### config.mk
export PLATFORM = asap7
export DESIGN_NAME = param_ld_ctr
export DESIGN_NICKNAME = d
export VERILOG_FILES = /design/src/rtl/param_ld_ctr_pkg.sv /design/src/rtl/param_ld_ctr_next.sv /design/src/rtl/param_ld_ctr.sv
export SDC_FILE = /design/constraint.sdc
export NUM_CORES = 1
export LEC_CHECK = 0
export ABC_CLOCK_PERIOD_IN_PS = 180
export BUFFER_PORTS_ARGS = -buffer_cell BUFx2_ASAP7_75t_R
export CAP_MARGIN = 20
export CORE_MARGIN = 1
export CORE_UTILIZATION = 35
export CORNER = BC
export CTS_CLUSTER_DIAMETER = 50
export DETAILED_ROUTE_END_ITERATION = 12
export GPL_TIMING_DRIVEN = 0
export HOLD_SLACK_MARGIN = 3.0
export PLACE_DENSITY = 0.59
export SLEW_MARGIN = 20
export SYNTH_ARGS = -nofsm -noshare
export SYNTH_HDL_FRONTEND = slang
export SYNTH_SLANG_ARGS = --single-unit
### constraint.sdc
# times in ps, capacitances in fF
create_clock -name clk -period 180 [get_ports clk]
set_input_delay 27 -clock clk [delete_from_list [all_inputs] [get_ports clk]]
set_output_delay 27 -clock clk [all_outputs]
set_load 2 [all_outputs]
### src/rtl/param_ld_ctr_pkg.sv
// -----------------------------------------------------------------------------
// param_ld_ctr_pkg
// Shared constants for the loadable up/down counter and its benches.
//   CTR_UP / CTR_DN     : values of the up_dn port
//   CTR_WRAP / CTR_SAT  : values of the sat port
// -----------------------------------------------------------------------------
package param_ld_ctr_pkg;

    localparam logic CTR_UP   = 1'b1;
    localparam logic CTR_DN   = 1'b0;
    localparam logic CTR_WRAP = 1'b0;
    localparam logic CTR_SAT  = 1'b1;

endpackage : param_ld_ctr_pkg

### src/rtl/param_ld_ctr_next.sv
// -----------------------------------------------------------------------------
// param_ld_ctr_next
// Combinational next-count and end-of-range logic for param_ld_ctr.
// Holds no state.
//   ctr    : current count (always < MODULUS)
//   up_dn  : count direction (CTR_UP / CTR_DN)
//   sat    : end-of-range mode (CTR_SAT holds, CTR_WRAP wraps)
//   nxt    : count value after one enabled step
//   at_end : ctr sits at the range end for the current direction
// -----------------------------------------------------------------------------
module param_ld_ctr_next
    import param_ld_ctr_pkg::*;
#(
    parameter int     WIDTH   = 4,
    parameter longint MODULUS = longint'(1) << WIDTH
) (
    input  logic [WIDTH-1:0] ctr,
    input  logic             up_dn,
    input  logic             sat,
    output logic [WIDTH-1:0] nxt,
    output logic             at_end
);

    // One extra bit so that MODULUS = 2**WIDTH cannot alias to zero.
    localparam logic [WIDTH:0] MOD_M1 = (WIDTH+1)'(MODULUS - 1);

    logic [WIDTH:0] ctr_x;
    logic [WIDTH:0] nxt_x;

    always_comb begin
        ctr_x  = {1'b0, ctr};
        nxt_x  = ctr_x;
        at_end = 1'b0;
        if (up_dn == CTR_DN) begin
            at_end = (ctr_x == '0);
            if (!at_end)
                nxt_x = ctr_x - 1'b1;
            else if (sat != CTR_SAT)
                nxt_x = MOD_M1;
        end else begin
            at_end = (ctr_x == MOD_M1);
            if (!at_end)
                nxt_x = ctr_x + 1'b1;
            else if (sat != CTR_SAT)
                nxt_x = '0;
        end
        nxt = nxt_x[WIDTH-1:0];
    end

endmodule : param_ld_ctr_next

### src/rtl/param_ld_ctr.sv
// -----------------------------------------------------------------------------
// param_ld_ctr
// Loadable modulo-MODULUS up/down counter with wrap or saturate mode.
//   clk     : clock, rising edge
//   rst     : asynchronous active-high reset
//   en      : count enable
//   load    : synchronous parallel load (beats en)
//   l_data  : load value, clamped to MODULUS-1
//   up_dn   : 1 = count up, 0 = count down
//   sat     : 1 = saturate at range end, 0 = wrap
//   ctr     : registered count
//   tc      : combinational terminal count (en and at range end)
//   wrap    : registered one-cycle pulse after a wrap-around
//   sat_hit : sticky flag, set by a blocked count, cleared by load/reset
// -----------------------------------------------------------------------------
module param_ld_ctr
    import param_ld_ctr_pkg::*;
#(
    parameter int     WIDTH   = 4,
    parameter longint MODULUS = longint'(1) << WIDTH
) (
    input  logic             clk,
    input  logic             rst,
    input  logic             en,
    input  logic             load,
    input  logic [WIDTH-1:0] l_data,
    input  logic             up_dn,
    input  logic             sat,
    output logic [WIDTH-1:0] ctr,
    output logic             tc,
    output logic             wrap,
    output logic             sat_hit
);

    if (WIDTH < 2 || WIDTH > 32) begin : g_bad_width
        $fatal(1, "param_ld_ctr: WIDTH=%0d outside 2..32", WIDTH);
    end
    if (MODULUS < 2 || MODULUS > (longint'(1) << WIDTH)) begin : g_bad_modulus
        $fatal(1, "param_ld_ctr: MODULUS=%0d outside 2..2**WIDTH", MODULUS);
    end

    localparam logic [WIDTH:0]   MOD_W   = (WIDTH+1)'(MODULUS);
    localparam logic [WIDTH-1:0] CTR_MAX = WIDTH'(MODULUS - 1);

    // Out-of-range load values land on the top of the range.
    function automatic logic [WIDTH-1:0] clamp_load(input logic [WIDTH-1:0] d);
        if ({1'b0, d} >= MOD_W)
            return CTR_MAX;
        return d;
    endfunction

    logic [WIDTH-1:0] nxt;
    logic             at_end;

    param_ld_ctr_next #(
        .WIDTH   (WIDTH),
        .MODULUS (MODULUS)
    ) u_next (
        .ctr    (ctr),
        .up_dn  (up_dn),
        .sat    (sat),
        .nxt    (nxt),
        .at_end (at_end)
    );

    assign tc = en && at_end;

    always_ff @(posedge clk or posedge rst) begin
        if (rst) begin
            ctr     <= '0;
            wrap    <= 1'b0;
            sat_hit <= 1'b0;
        end else if (load) begin
            ctr     <= clamp_load(l_data);
            wrap    <= 1'b0;
            sat_hit <= 1'b0;
        end else if (en) begin
            ctr  <= nxt;
            wrap <= at_end && (sat == CTR_WRAP);
            if (at_end && (sat == CTR_SAT))
                sat_hit <= 1'b1;
        end else begin
            wrap <= 1'b0;
        end
    end

endmodule : param_ld_ctr

Word-level counts from Yosys, hierarchy flattened
Cells that the tools add are included.

Register bits: 6. Bits in latches: 0. Bits in writable memories: 0. Bits in read-only memories: 0. Input bits: 10. Output and inout bits: 7. Logic and storage cells: 30. Memories: 0.

Add/sub/neg operators: 2. Multiply operators: 0. Divide/modulo/power cells: 0. Magnitude comparators: 0. Equal/unequal tests: 3. Shift-type cells: 0. Multiplexer cells: 13. Bitwise operators: 1. Reduce and logical (&&, ||, !) cells: 8.

Operator list (count): two-way mux 4 bit (7); inequality test 4 bit, second input constant (2); two-way mux 1 bit (6); adder 4 x 1 -> 4 bit, second input constant (1); equality test 4 bit, second input constant (1); zero test 4 bit (1); nonzero test 2 bit (2); subtractor 4 x 1 -> 4 bit, second input constant (1); logical AND 1 bit (3); AND reduction 3 bit (1); AND reduction 2 bit (1); NOT 1 bit (1).

Logic depth before layout (Yosys ltp)
Gate-level depths: netlist of run 1.

Depth after elaboration: 6. Depth in mapped cells: 6.

Cells and area by module
Synthesis of run 1 repeated with hierarchy kept, for this count alone.

Cells, all modules: 74. Area, all modules: 8.340 um^2.

By module, submodules not included: param_ld_ctr (times used 1, cells an instance 37, area each 4.724 um^2); param_ld_ctr_next (times used 1, cells an instance 37, area each 3.616 um^2).

Least setup slack after synthesis of run 1
Ideal clock, no wire load.

Path type: register -> register. From: register ctr[0]. To: register sat_hit. Library setup time: 14.7 ps. Arrival: 156.9 ps. Data required time: 165.3 ps. Slack: 8.4 ps. Cell stages (with the launch flop): 6. Path buffers: 0. Cells stage by stage: DFFASRHQNx1 > INVx2 > AND4x1 > AO21x1 > AND3x1 > OA21x2.

Cells in the longest elaborated chain, start to end: 5. Elaborated cells on any way between the ends: 6. Classes of those cells: 1 x eq/ne; 1 x mux; 4 x reduce/logical.

RTL lines: start, declared (RTL line param_ld_ctr.sv:29) `output logic [WIDTH-1:0] ctr,`; start signal, assigned (RTL line param_ld_ctr.sv:74) `ctr <= clamp_load(l_data);`; start signal, assigned (RTL line param_ld_ctr.sv:78) `ctr <= nxt;`; equality test 4 bit / zero test 4 bit (equally long branches) (RTL line param_ld_ctr_next.sv:41, param_ld_ctr_next.sv:35); two-way mux 1 bit * (RTL line param_ld_ctr_next.sv:34) `if (up_dn == CTR_DN) begin`; logical AND 1 bit * (RTL line param_ld_ctr.sv:80) `if (at_end && (sat == CTR_SAT))`; nonzero test 2 bit (no line) *; AND reduction 2 bit (no line) *; end signal, assigned (RTL line param_ld_ctr.sv:72) `sat_hit <= 1'b0;`; end signal, assigned (RTL line param_ld_ctr.sv:76) `sat_hit <= 1'b0;`; end signal, assigned (RTL line param_ld_ctr.sv:81) `sat_hit <= 1'b1;`; end, declared (RTL line param_ld_ctr.sv:32) `output logic sat_hit`.

Every way passes the cells marked *; elsewhere a longest branch is shown, timed or not. A chain may end at the register's enable or synchronous reset.

Worst setup path in the final report of run 1
From: register ctr[0]. To: output tc.

Cells in the longest elaborated chain, start to end: 3. Elaborated cells on any way between the ends: 4. Classes of those cells: 1 x eq/ne; 1 x mux; 2 x reduce/logical.

RTL lines: equality test 4 bit / zero test 4 bit (equally long branches) (RTL line param_ld_ctr_next.sv:41, param_ld_ctr_next.sv:35); two-way mux 1 bit * (RTL line param_ld_ctr_next.sv:34); logical AND 1 bit * (RTL line param_ld_ctr.sv:66) `assign tc = en && at_end;`; end, declared (RTL line param_ld_ctr.sv:30) `output logic tc,`.

Marks and branches as above.

==> run summary, run 1 <==
kind of critical path: flop to output pin
routed vias: 610
status: finished with violations
PwrDens: 16,700 nW/µm²
post-synthesis xor/xnor area fraction: 0.0728
Worst setup SP type: flop
Seq cells post-synth: 6
Worst Max-Slew Pin Slew: 47.2 ps
largest family of logic cells by synthesized area: simple AND/OR/NAND/NOR gates
Static Leakage: 5.46 nW
synthesized cell area: 7.01 µm²
Core ar.: 19.1 µm²
layout net count: 99
DR WL/cell: 1.19 µm
unrepaired setup endpoints after global routing: true
failing checks: setup timing
Tcrit/Tclk final: 1.07
Crit path top cell by count: BUFx3
Placement Cell Area: 9.26 µm²
DRC: 0
yosys warns: 1
Post-Route WL: 142 µm
largest net degree at the start of global routing: 9
CTS Sinks: 6
Hold Vio Cnt, Final: 0
Non-Filler Instances: 119
first-pass GRT wire length: 249 µm
crit path cell chain: BUFx3, AND5x2, AO21x2, NAND2x1, INVx1, BUFx3
# setup viols final: 1
CP peak stage delay: 53 ps
RR Startpoint: ctr[1]$_DFFE_PP0P_
Post-Syn Instances: 57
fin crit period: 192 ps
reg2reg setup slack: 0.8 ps
commonest non-fill, non-tap cell in the layout: BUFx2
most frequent cells in the layout: BUFx2 (18), INVx1 (10), BUFx3 (8)
Reg clk slew, reported paths: 9 ps
Setup WS post-layout: -12.2 ps
class of the worst hold path: input port to asynchronous set/reset pin
IO Pins: 17
H-tree levels: 1
gpl congestion: 0.458
Cells after DPL: 109
crit path from: ctr[0]$_DFFE_PP0P_
hold-fix buffers at CTS: 0
post-synthesis compound-gate area fraction: 0.137
number of diodes: 0
Yosys cell types: 27
Die Wd: 6.48 µm
Register Area: 2.27 µm²
area of the die: 41.9 µm²
worst rel slew slack: 0.853
Max IR drop VDD: 4000 µV
CP max stage cell: DFFASRHQNx1
Routed M2 length: 48 µm
gr ovfl total: 0
Worst setup EP type: output pin
final setup skew: 0.927 ps
timing-limited maximum frequency: 5200 MHz
height of the die: 6.48 µm
M4 routed WL: 13 µm
Rows: 16
CP Data Required Time: 153 ps
number of I/O port buffers: 15
adder-cell share of the synthesized area: 0
Area Overhead vs Synth: 46.8%
All-Layer GR Usage: 0.0472
post-synthesis sequential area ratio: 0.324
Clock Latency Late Sink: 26 ps
fin area: 10.3 µm²
clock tree root buffer cell: BUFx2
Max Slew Vio Count: 0
Initial DRC Count: 14
Initial DRT Pass Iterations: 3
max-cap violation count: 0
post-DP HPWL: 110 µm
Multi-input gate area: 4.05 µm²
Clock Tree Buf Depth: 2
DR vias/cell: 5.13
Routed Antenna Nets: 0
ratio of cells with drive above 1 in the final layout: 0.483
vias in the first global route: 630
CTS tree: built
total CTS buffers: 3
area share of and/or/nand/nor cells after synthesis: 0.341
WP data arrival: 165 ps
# fillers: 123
final hold slack: 6.13 ps
Starting Density: 0.367
crit-path max FO: 5
routed length on M3: 72 µm
Avg Cell Area, Syn: 0.123 µm²
per-layer routing:
layer | GRT usage | share of wire
M7 | 0 | 0
M6 | 0 | 0
M5 | 0.0164 | 0.056
M4 | 0.0290 | 0.092
M3 | 0.0942 | 0.51
M2 | 0.0926 | 0.34
kinds of logic (layout without fill, tap and decap cells):
family | Yosys count | in the layout
and+or+nand+nor | 24 | 24
buffers and inverters | 15 | 40
AOI/OAI and AO/OA | 8 | 8
DFF | 6 | 6
xor gates and xnor gates | 3 | 3
other | 1 | 6
power by group:
part / internal, mW / total (mW) / switching (mW)
logic: 0.0434 / 0.0816 / 0.0382
clock network: 0.0221 / 0.0397 / 0.0176
registers: 0.0441 / 0.0510 / 0.00686
total: 0.110 / 0.172 / 0.0626
synth_stat cells:
master / count / area, µm²
AO21x1: 3 / 0.262
OR2x2: 1 / 0.0875
AND3x2: 1 / 0.102
AO31x2: 1 / 0.233
TIEHIx1: 1 / 0.0437
AND3x1: 1 / 0.0875
AO21x2: 1 / 0.102
DFFASRHQNx1: 6 / 2.27
NAND2x1: 3 / 0.262
BUFx2: 1 / 0.0729
XOR2x2: 1 / 0.160
INVx2: 3 / 0.175
AO32x1: 1 / 0.117
INVx1: 10 / 0.437
AND2x2: 3 / 0.262
NAND3x1: 1 / 0.160
OR3x1: 3 / 0.262
NOR2x1: 1 / 0.0875
AO221x1: 1 / 0.146
BUFx6f: 1 / 0.146
AND4x1: 5 / 0.510
AND5x1: 1 / 0.117
OR4x1: 1 / 0.102
XNOR2x1: 2 / 0.350
OA21x2: 1 / 0.102
OR5x1: 2 / 0.233
AND4x2: 1 / 0.117
area by class of cell:
cell class,count,share of cell area
tie cells,6,0.0255
multi-input cells,35,0.394
plain buffers,2,0.0212
well taps,32,0.0907
clock buffers,3,0.0212
inverters,13,0.0595
repair buffers,22,0.167
flip-flops and latches,6,0.221
sequential cells by signal (all words and copies together) (netlist names):
| signal | count |
|---|---|
| ctr | 4 |
| sat_hit | 1 |
| wrap | 1 |
through the flow:
step,setup TNS [ps],util,setup WS [ps],power (mW)
floorplan,0,-,8.39,0.105
detailed placement,-3.61,0.484,-3.61,0.121
global route,-21.4,0.538,-18.6,0.179
CTS,-12.2,0.529,-12.2,0.171
global placement,-3.66,0.484,-3.66,0.121
finish,-12.2,0.538,-12.2,0.172
critical path: cells and delay by family, from the launching register on:
family                 cells  cell delay [ps]
AO/OA/AOI/OAI              1               20
buffers and inverters      3               41
AND/OR/NAND/NOR            2               25
flip-flops                 1               53
final timing paths:
| path | cells after the start | endpoint |
|---|---|---|
| worst max-delay path | 6 | tc |
| worst min-delay path | 2 | ctr[1]$_DFFE_PP0P_ |
| worst max register to register | 7 | ctr[2]$_DFFE_PP0P_ |
| worst min register to register | 2 | sat_hit$_DFFE_PP0P_ |
| max in group asynchronous | 2 | ctr[2]$_DFFE_PP0P_ |
| min in group clk | 2 | wrap$_DFF_PP0_ |
timing repair:
item | CTS | global route
setup buffers | 7 | 0
pin swaps | 2 | 1
resized for setup | 2 | 1
endpoints found under the setup margin | 1 | 2
Note: power is estimated with default switching activity, not from simulation.
==> inputs of run 2 (changes only) <==
--- a/config.mk
+++ b/config.mk
@@ -16,6 +16,7 @@
 export GPL_TIMING_DRIVEN = 0
 export HOLD_SLACK_MARGIN = 3.0
 export PLACE_DENSITY = 0.59
+export SETUP_SLACK_MARGIN = 15.0
 export SLEW_MARGIN = 20
 export SYNTH_ARGS = -nofsm -noshare
 export SYNTH_HDL_FRONTEND = slang
==> run 2 against run 1 <==
Effect of this change: the run still ends with setup timing unresolved; register-to-register slack barely moved; cell area rose by 3.0%; non-clock buffer count rose by 4; cell count rose by 3.4%; wire length rose by 3.5%; sequential share of layout area fell by 0.64 points; die area did not move; first-iteration DRC count fell by 50%; via count rose by 1.5%; setup slack improved by 6.4 ps.
==> run summary, run 2 (same netlist as run 1, synthesis figures left out) <==
Rows: 16 (unchanged)
fin area: 10.6 µm² (+3.0%)
top sig layer: M5
Clk pwr share: 0.219 (-0.011)
crit-path max FO: 6 (+1)
timing-limited maximum frequency: 5380 MHz (+3.4%)
kind of critical path: flop to output pin
max-cap violation count: 0 (unchanged)
NetSw: 0.0632 mW (+0.92%)
Worst Max-Slew Pin Slew: 43.6 ps (-3.57 ps)
first-pass GRT wire length: 254 µm (+2.0%)
DRC: 0 (unchanged)
DR WL/cell: 1.20 µm (+0.15%)
height of the die: 6.48 µm (unchanged)
post-DP HPWL: 110 µm (unchanged)
crit path cell chain: BUFx6f, INVx3, AND4x1, AO21x2, NAND2x1, INVx1, BUFx3
largest net degree at the start of global routing: 9 (unchanged)
Initial DRC Count: 7 (-7)
Post-Route WL: 147 µm (+3.5%)
clock tree root buffer cell: BUFx2
Placement Cell Area: 9.26 µm² (unchanged)
Initial DRT Pass Iterations: 2 (-1)
Switching Share: 0.352 (-0.0112)
sequential share of power: 0.278 (-0.018)
Reg clk slew, reported paths: 9 ps (about the same)
area of the die: 41.9 µm² (unchanged)
status: finished with violations
total power: 0.179 mW (+4.1%)
CP max stage cell: DFFASRHQNx1
commonest non-fill, non-tap cell in the layout: BUFx2
unrepaired setup endpoints after global routing: true
routed vias: 619 (+1.5%)
Hold Vio Cnt, Final: 0 (unchanged)
Setup WS post-layout: -5.78 ps (+6.38 ps)
Area Overhead vs Synth: 51.1%
WP data arrival: 159 ps (-6 ps)
M4 routed WL: 11 µm (-15%)
Clock Latency Late Sink: 26 ps (about the same)
hold-fix buffers at CTS: 0 (unchanged)
IO Pins: 17 (unchanged)
max reg flops: 4 (unchanged)
Starting Density: 0.367 (unchanged)
CP Data Required Time: 153 ps (about the same)
total CTS buffers: 3 (unchanged)
number of I/O port buffers: 15 (unchanged)
Max IR drop VDD: 3760 µV (-6.0%)
routed length on M3: 76 µm (+5.6%)
largest register by flop count: ctr
PwrDens: 16,900 nW/µm² (+1.1%)
Static Leakage: 5.89 nW (+7.9%)
Worst setup EP type: output pin
Tcrit/Tclk final: 1.03 (-0.0355)
Worst setup SP type: flop
number of diodes: 0 (unchanged)
CP peak stage delay: 42 ps (-11 ps)
delay-heaviest family, CP: buffers and inverters
P_int: 0.116 mW (+6.0%)
CTS tree: built
Max Slew Vio Count: 0 (unchanged)
layout net count: 103 (+4.0%)
Die Wd: 6.48 µm (unchanged)
Routed M2 length: 53 µm (+10%)
ratio of cells with drive above 1 in the final layout: 0.495 (+0.0117)
gr ovfl total: 0 (unchanged)
Core ar.: 19.1 µm² (unchanged)
failing checks: setup timing
Clock Tree Buf Depth: 2 (unchanged)
crit path buf inv count: 4 (+1)
most frequent cells in the layout: BUFx2 (18), INVx1 (10), BUFx3 (10)
DR vias/cell: 5.03 (-1.8%)
# setup viols final: 1 (unchanged)
H-tree levels: 1 (unchanged)
vias in the first global route: 623 (-1.1%)
class of the worst hold path: input port to asynchronous set/reset pin
Top Registers: ctr: 4 flops, sat_hit: 1 flops, wrap: 1 flops
fin crit period: 186 ps (-6.38 ps)
Routed Antenna Nets: 0 (unchanged)
All-Layer GR Usage: 0.0481 (+0.000875)
Combinational Power Share: 0.503 (+0.029)
CTS Sinks: 6 (unchanged)
worst rel slew slack: 0.864 (+0.0112)
final setup skew: 0.953 ps (+0.0260 ps)
gpl congestion: 0.458 (about the same)
run 2: final timing paths:
check                                          from                   to  slack, ps  cells past startpoint
worst max-delay path             ctr[1]$_DFFE_PP0P_                   tc         -6                      7
worst min-delay path                            rst       wrap$_DFF_PP0_          7                      2
worst max register to register   ctr[2]$_DFFE_PP0P_   ctr[2]$_DFFE_PP0P_        0.4                      7
worst min register to register  sat_hit$_DFFE_PP0P_  sat_hit$_DFFE_PP0P_         49                      2
max in group asynchronous                       rst   ctr[0]$_DFFE_PP0P_        164                      2
min in group clk                                 en       wrap$_DFF_PP0_         22                      2
run 2: cell type report:
cell class | instances | area, µm²
inverters | 13 | 0.627
well taps | 32 | 0.933
plain buffers | 2 | 0.219
tie cells | 6 | 0.262
multi-input cells | 35 | 3.88
fillers | 124 | 8.53
flip-flops and latches | 6 | 2.27
clock buffers | 3 | 0.219
repair buffers | 26 | 2.19
run 2: worst reg2reg max path: cells and delay by family, from the launching register on:
kind                   cells  stage delay [ps]
DFF                        1               45
AOI/OAI and AO/OA          1               16
buffers and inverters      2               31
and+or+nand+nor            4               75
run 2: metrics by stage:
step	setup WS, ps	hold slack (ps)	cells	TNS [ps]	utilization
2_1_floorplan	10.2	24.6	62	0	-
3_3_place_gp	-1.52	35.5	109	-1.52	0.484
3_5_place_dp	-2.62	35.5	109	-2.62	0.484
4_1_cts	-6.53	7.27	122	-6.53	0.546
5_1_grt	-11.2	7.57	123	-13.7	0.554
6_report	-5.78	6.74	123	-5.78	0.554
run 2: what timing repair did:
item                       in CTS  in global routing
pin swaps                       4                  2
setup endpoints to repair       7                  6
setup buffers                  10                  1
gates resized for setup         5                  1
run 2: power by group through the flow:
stage,Sequential [mW],Clock [mW],Combinational (mW)
floorplan,0.0524,0,0.0524
global placement,0.0534,0,0.0674
detailed placement,0.0534,0,0.0676
CTS,0.0499,0.0400,0.0894
global route,0.0502,0.0424,0.0941
finish,0.0499,0.0393,0.0902
run 2: metal layers:
layer / up-vias / global-route usage
M7: - / 0
M1: 256 / -
M6: 0 / 0
M5: 0 / 0.0133
M3: 32 / 0.0957
M2: 321 / 0.0980
M4: 10 / 0.0290
==> inputs of run 3 (changes only) <==
--- a/config.mk
+++ b/config.mk
@@ -15,6 +15,7 @@
 export DETAILED_ROUTE_END_ITERATION = 12
 export GPL_TIMING_DRIVEN = 0
 export HOLD_SLACK_MARGIN = 3.0
+export MAX_ROUTING_LAYER = M5
 export PLACE_DENSITY = 0.59
 export SETUP_SLACK_MARGIN = 15.0
 export SLEW_MARGIN = 20
==> run 3 against run 2 <==
Effect of this change: the flow still finishes with violations (setup timing); cell count unchanged; combinational power hardly changed; flip-flop and latch count unchanged; maximum frequency barely moved; via count rose by 1.5%; clock skew about the same; clock power is essentially flat; non-clock buffer count is the same; critical endpoint unchanged; highest routed layer unchanged.
==> run summary, run 3 (same netlist as run 1, synthesis figures left out) <==
status: finished with violations
failing checks: setup timing
max-cap violation count: 0 (unchanged)
timing-limited maximum frequency: 5380 MHz (about the same)
Combinational Power Share: 0.503 (about the same)
Final Core Density: 0.554 (unchanged)
number of diodes: 0 (unchanged)
post-DP HPWL: 110 µm (unchanged)
final setup skew: 0.953 ps (+0.0000520 ps)
DR vias/cell: 5.11 (+1.5%)
max reg flops: 4 (unchanged)
Tcrit/Tclk final: 1.03 (about the same)
Core ar.: 19.1 µm² (unchanged)
ratio of cells with drive above 1 in the final layout: 0.495 (unchanged)
IO Pins: 17 (unchanged)
H-tree levels: 1 (unchanged)
Worst setup EP type: output pin
CTS Sinks: 6 (unchanged)
Reg clk slew, reported paths: 9 ps (about the same)
class of the worst hold path: input port to asynchronous set/reset pin
fin crit period: 186 ps (+0.0584 ps)
Rows: 16 (unchanged)
kind of critical path: flop to output pin
# fillers: 124 (unchanged)
Placement Cell Area: 9.26 µm² (unchanged)
sequential share of power: 0.278 (about the same)
CP Data Required Time: 153 ps (about the same)
total CTS buffers: 3 (unchanged)
Switching Share: 0.353 (+0.000422)
Setup WS post-layout: -5.84 ps (-0.0585 ps)
DRC: 0 (unchanged)
Clock Latency Late Sink: 26 ps (about the same)
crit-path max FO: 6 (unchanged)
Multi-input gate area: 3.88 µm² (unchanged)
Clock Tree Buf Depth: 2 (unchanged)
Initial DRT Pass Iterations: 2 (unchanged)
largest register by flop count: ctr
fin area: 10.6 µm² (unchanged)
height of the die: 6.48 µm (unchanged)
Worst Max-Slew Pin Slew: 43.7 ps (+0.0395 ps)
# setup viols final: 1 (unchanged)
Max IR drop VDD: 3760 µV (about the same)
hold-fix buffers at CTS: 0 (unchanged)
first-pass GRT wire length: 254 µm (unchanged)
Area Overhead vs Synth: 51.1% (unchanged)
Post-Route WL: 149 µm (+1.4%)
Routed Antenna Nets: 0 (unchanged)
commonest non-fill, non-tap cell in the layout: BUFx2
All-Layer GR Usage: 0.0627 (+0.0146)
unrepaired setup endpoints after global routing: true
Die Wd: 6.48 µm (unchanged)
total power: 0.180 mW (about the same)
Starting Density: 0.367 (unchanged)
Initial DRC Count: 7 (unchanged)
worst rel slew slack: 0.864 (about the same)
Clk pwr share: 0.219 (about the same)
NetSw: 0.0633 mW (+0.19%)
Worst setup SP type: flop
setup TNS: -5.84 ps (-0.0585 ps)
Worst R2R Path Depth: 7 (unchanged)
P_int: 0.116 mW (about the same)
Top Registers: ctr: 4 flops, sat_hit: 1 flops, wrap: 1 flops
WP data arrival: 159 ps (about the same)
gr ovfl total: 0 (unchanged)
vias in the first global route: 622 (-0.16%)
gpl congestion: 0.492 (+7.5%)
routed vias: 628 (+1.5%)
largest net degree at the start of global routing: 9 (unchanged)
Hold Vio Cnt, Final: 0 (unchanged)
Register Area: 2.27 µm² (unchanged)
clock tree root buffer cell: BUFx2
most frequent cells in the layout: BUFx2 (18), INVx1 (10), BUFx3 (10)
CTS tree: built
Max Slew Vio Count: 0 (unchanged)
Static Leakage: 5.89 nW (unchanged)
layout net count: 103 (unchanged)
number of I/O port buffers: 15 (unchanged)
PwrDens: 16,900 nW/µm² (about the same)
DR WL/cell: 1.21 µm (+1.4%)
area of the die: 41.9 µm² (unchanged)
## run 3: power by group through the flow
stage	Sequential, mW	Combinational, mW	Clock, mW
4_1_cts	0.0499	0.0894	0.0400
6_report	0.0499	0.0903	0.0393
5_1_grt	0.0502	0.0941	0.0424
3_5_place_dp	0.0534	0.0676	0
3_3_place_gp	0.0534	0.0674	0
2_1_floorplan	0.0524	0.0524	0
## run 3: stage by stage
step	hold WS (ps)	std cells	setup slack, ps
finish	6.75	123	-5.84
floorplan	24.6	62	10.2
CTS	7.27	122	-6.58
global placement	35.5	109	-1.56
global route	7.57	123	-11.2
detailed placement	35.5	109	-2.66
## run 3: worst paths after layout
path	end	startpoint	slack, ps
worst max register to register	ctr[2]$_DFFE_PP0P_	ctr[2]$_DFFE_PP0P_	0.2
worst min register to register	sat_hit$_DFFE_PP0P_	sat_hit$_DFFE_PP0P_	49
max in group asynchronous	ctr[0]$_DFFE_PP0P_	rst	164
worst min-delay path	wrap$_DFF_PP0_	rst	7
min in group clk	wrap$_DFF_PP0_	en	22
worst max-delay path	tc	ctr[1]$_DFFE_PP0P_	-6
## run 3: worst max-delay path, cell delays in order (launching register included)
cell and delay, ps:
DFFASRHQNx1 42, BUFx6f 18, INVx3 5, AND4x1 23, AO21x2 18, NAND2x1 6, INVx1 6, BUFx3 13
## run 3: final cells by class
type                            count  area share
Inverter                           13      0.0591
Clock buffer                        3      0.0206
Tap cell                           32      0.0880
Sequential cell                     6       0.215
Timing Repair Buffer               26       0.206
Multi-Input combinational cell     35       0.366
Tie cell                            6      0.0248
Buffer                              2      0.0206
## run 3: timing repair
action | in CTS | in global routing
gates resized for setup | 5 | 1
pin swaps | 4 | 2
setup endpoints to repair | 7 | 6
setup buffers | 10 | 1
## run 3: routing by layer
layer	wire, µm	track usage
M7	0	-
M6	0	-
M5	8	0.0184
M4	8	0.0270
M3	74	0.0919
M2	57	0.0998
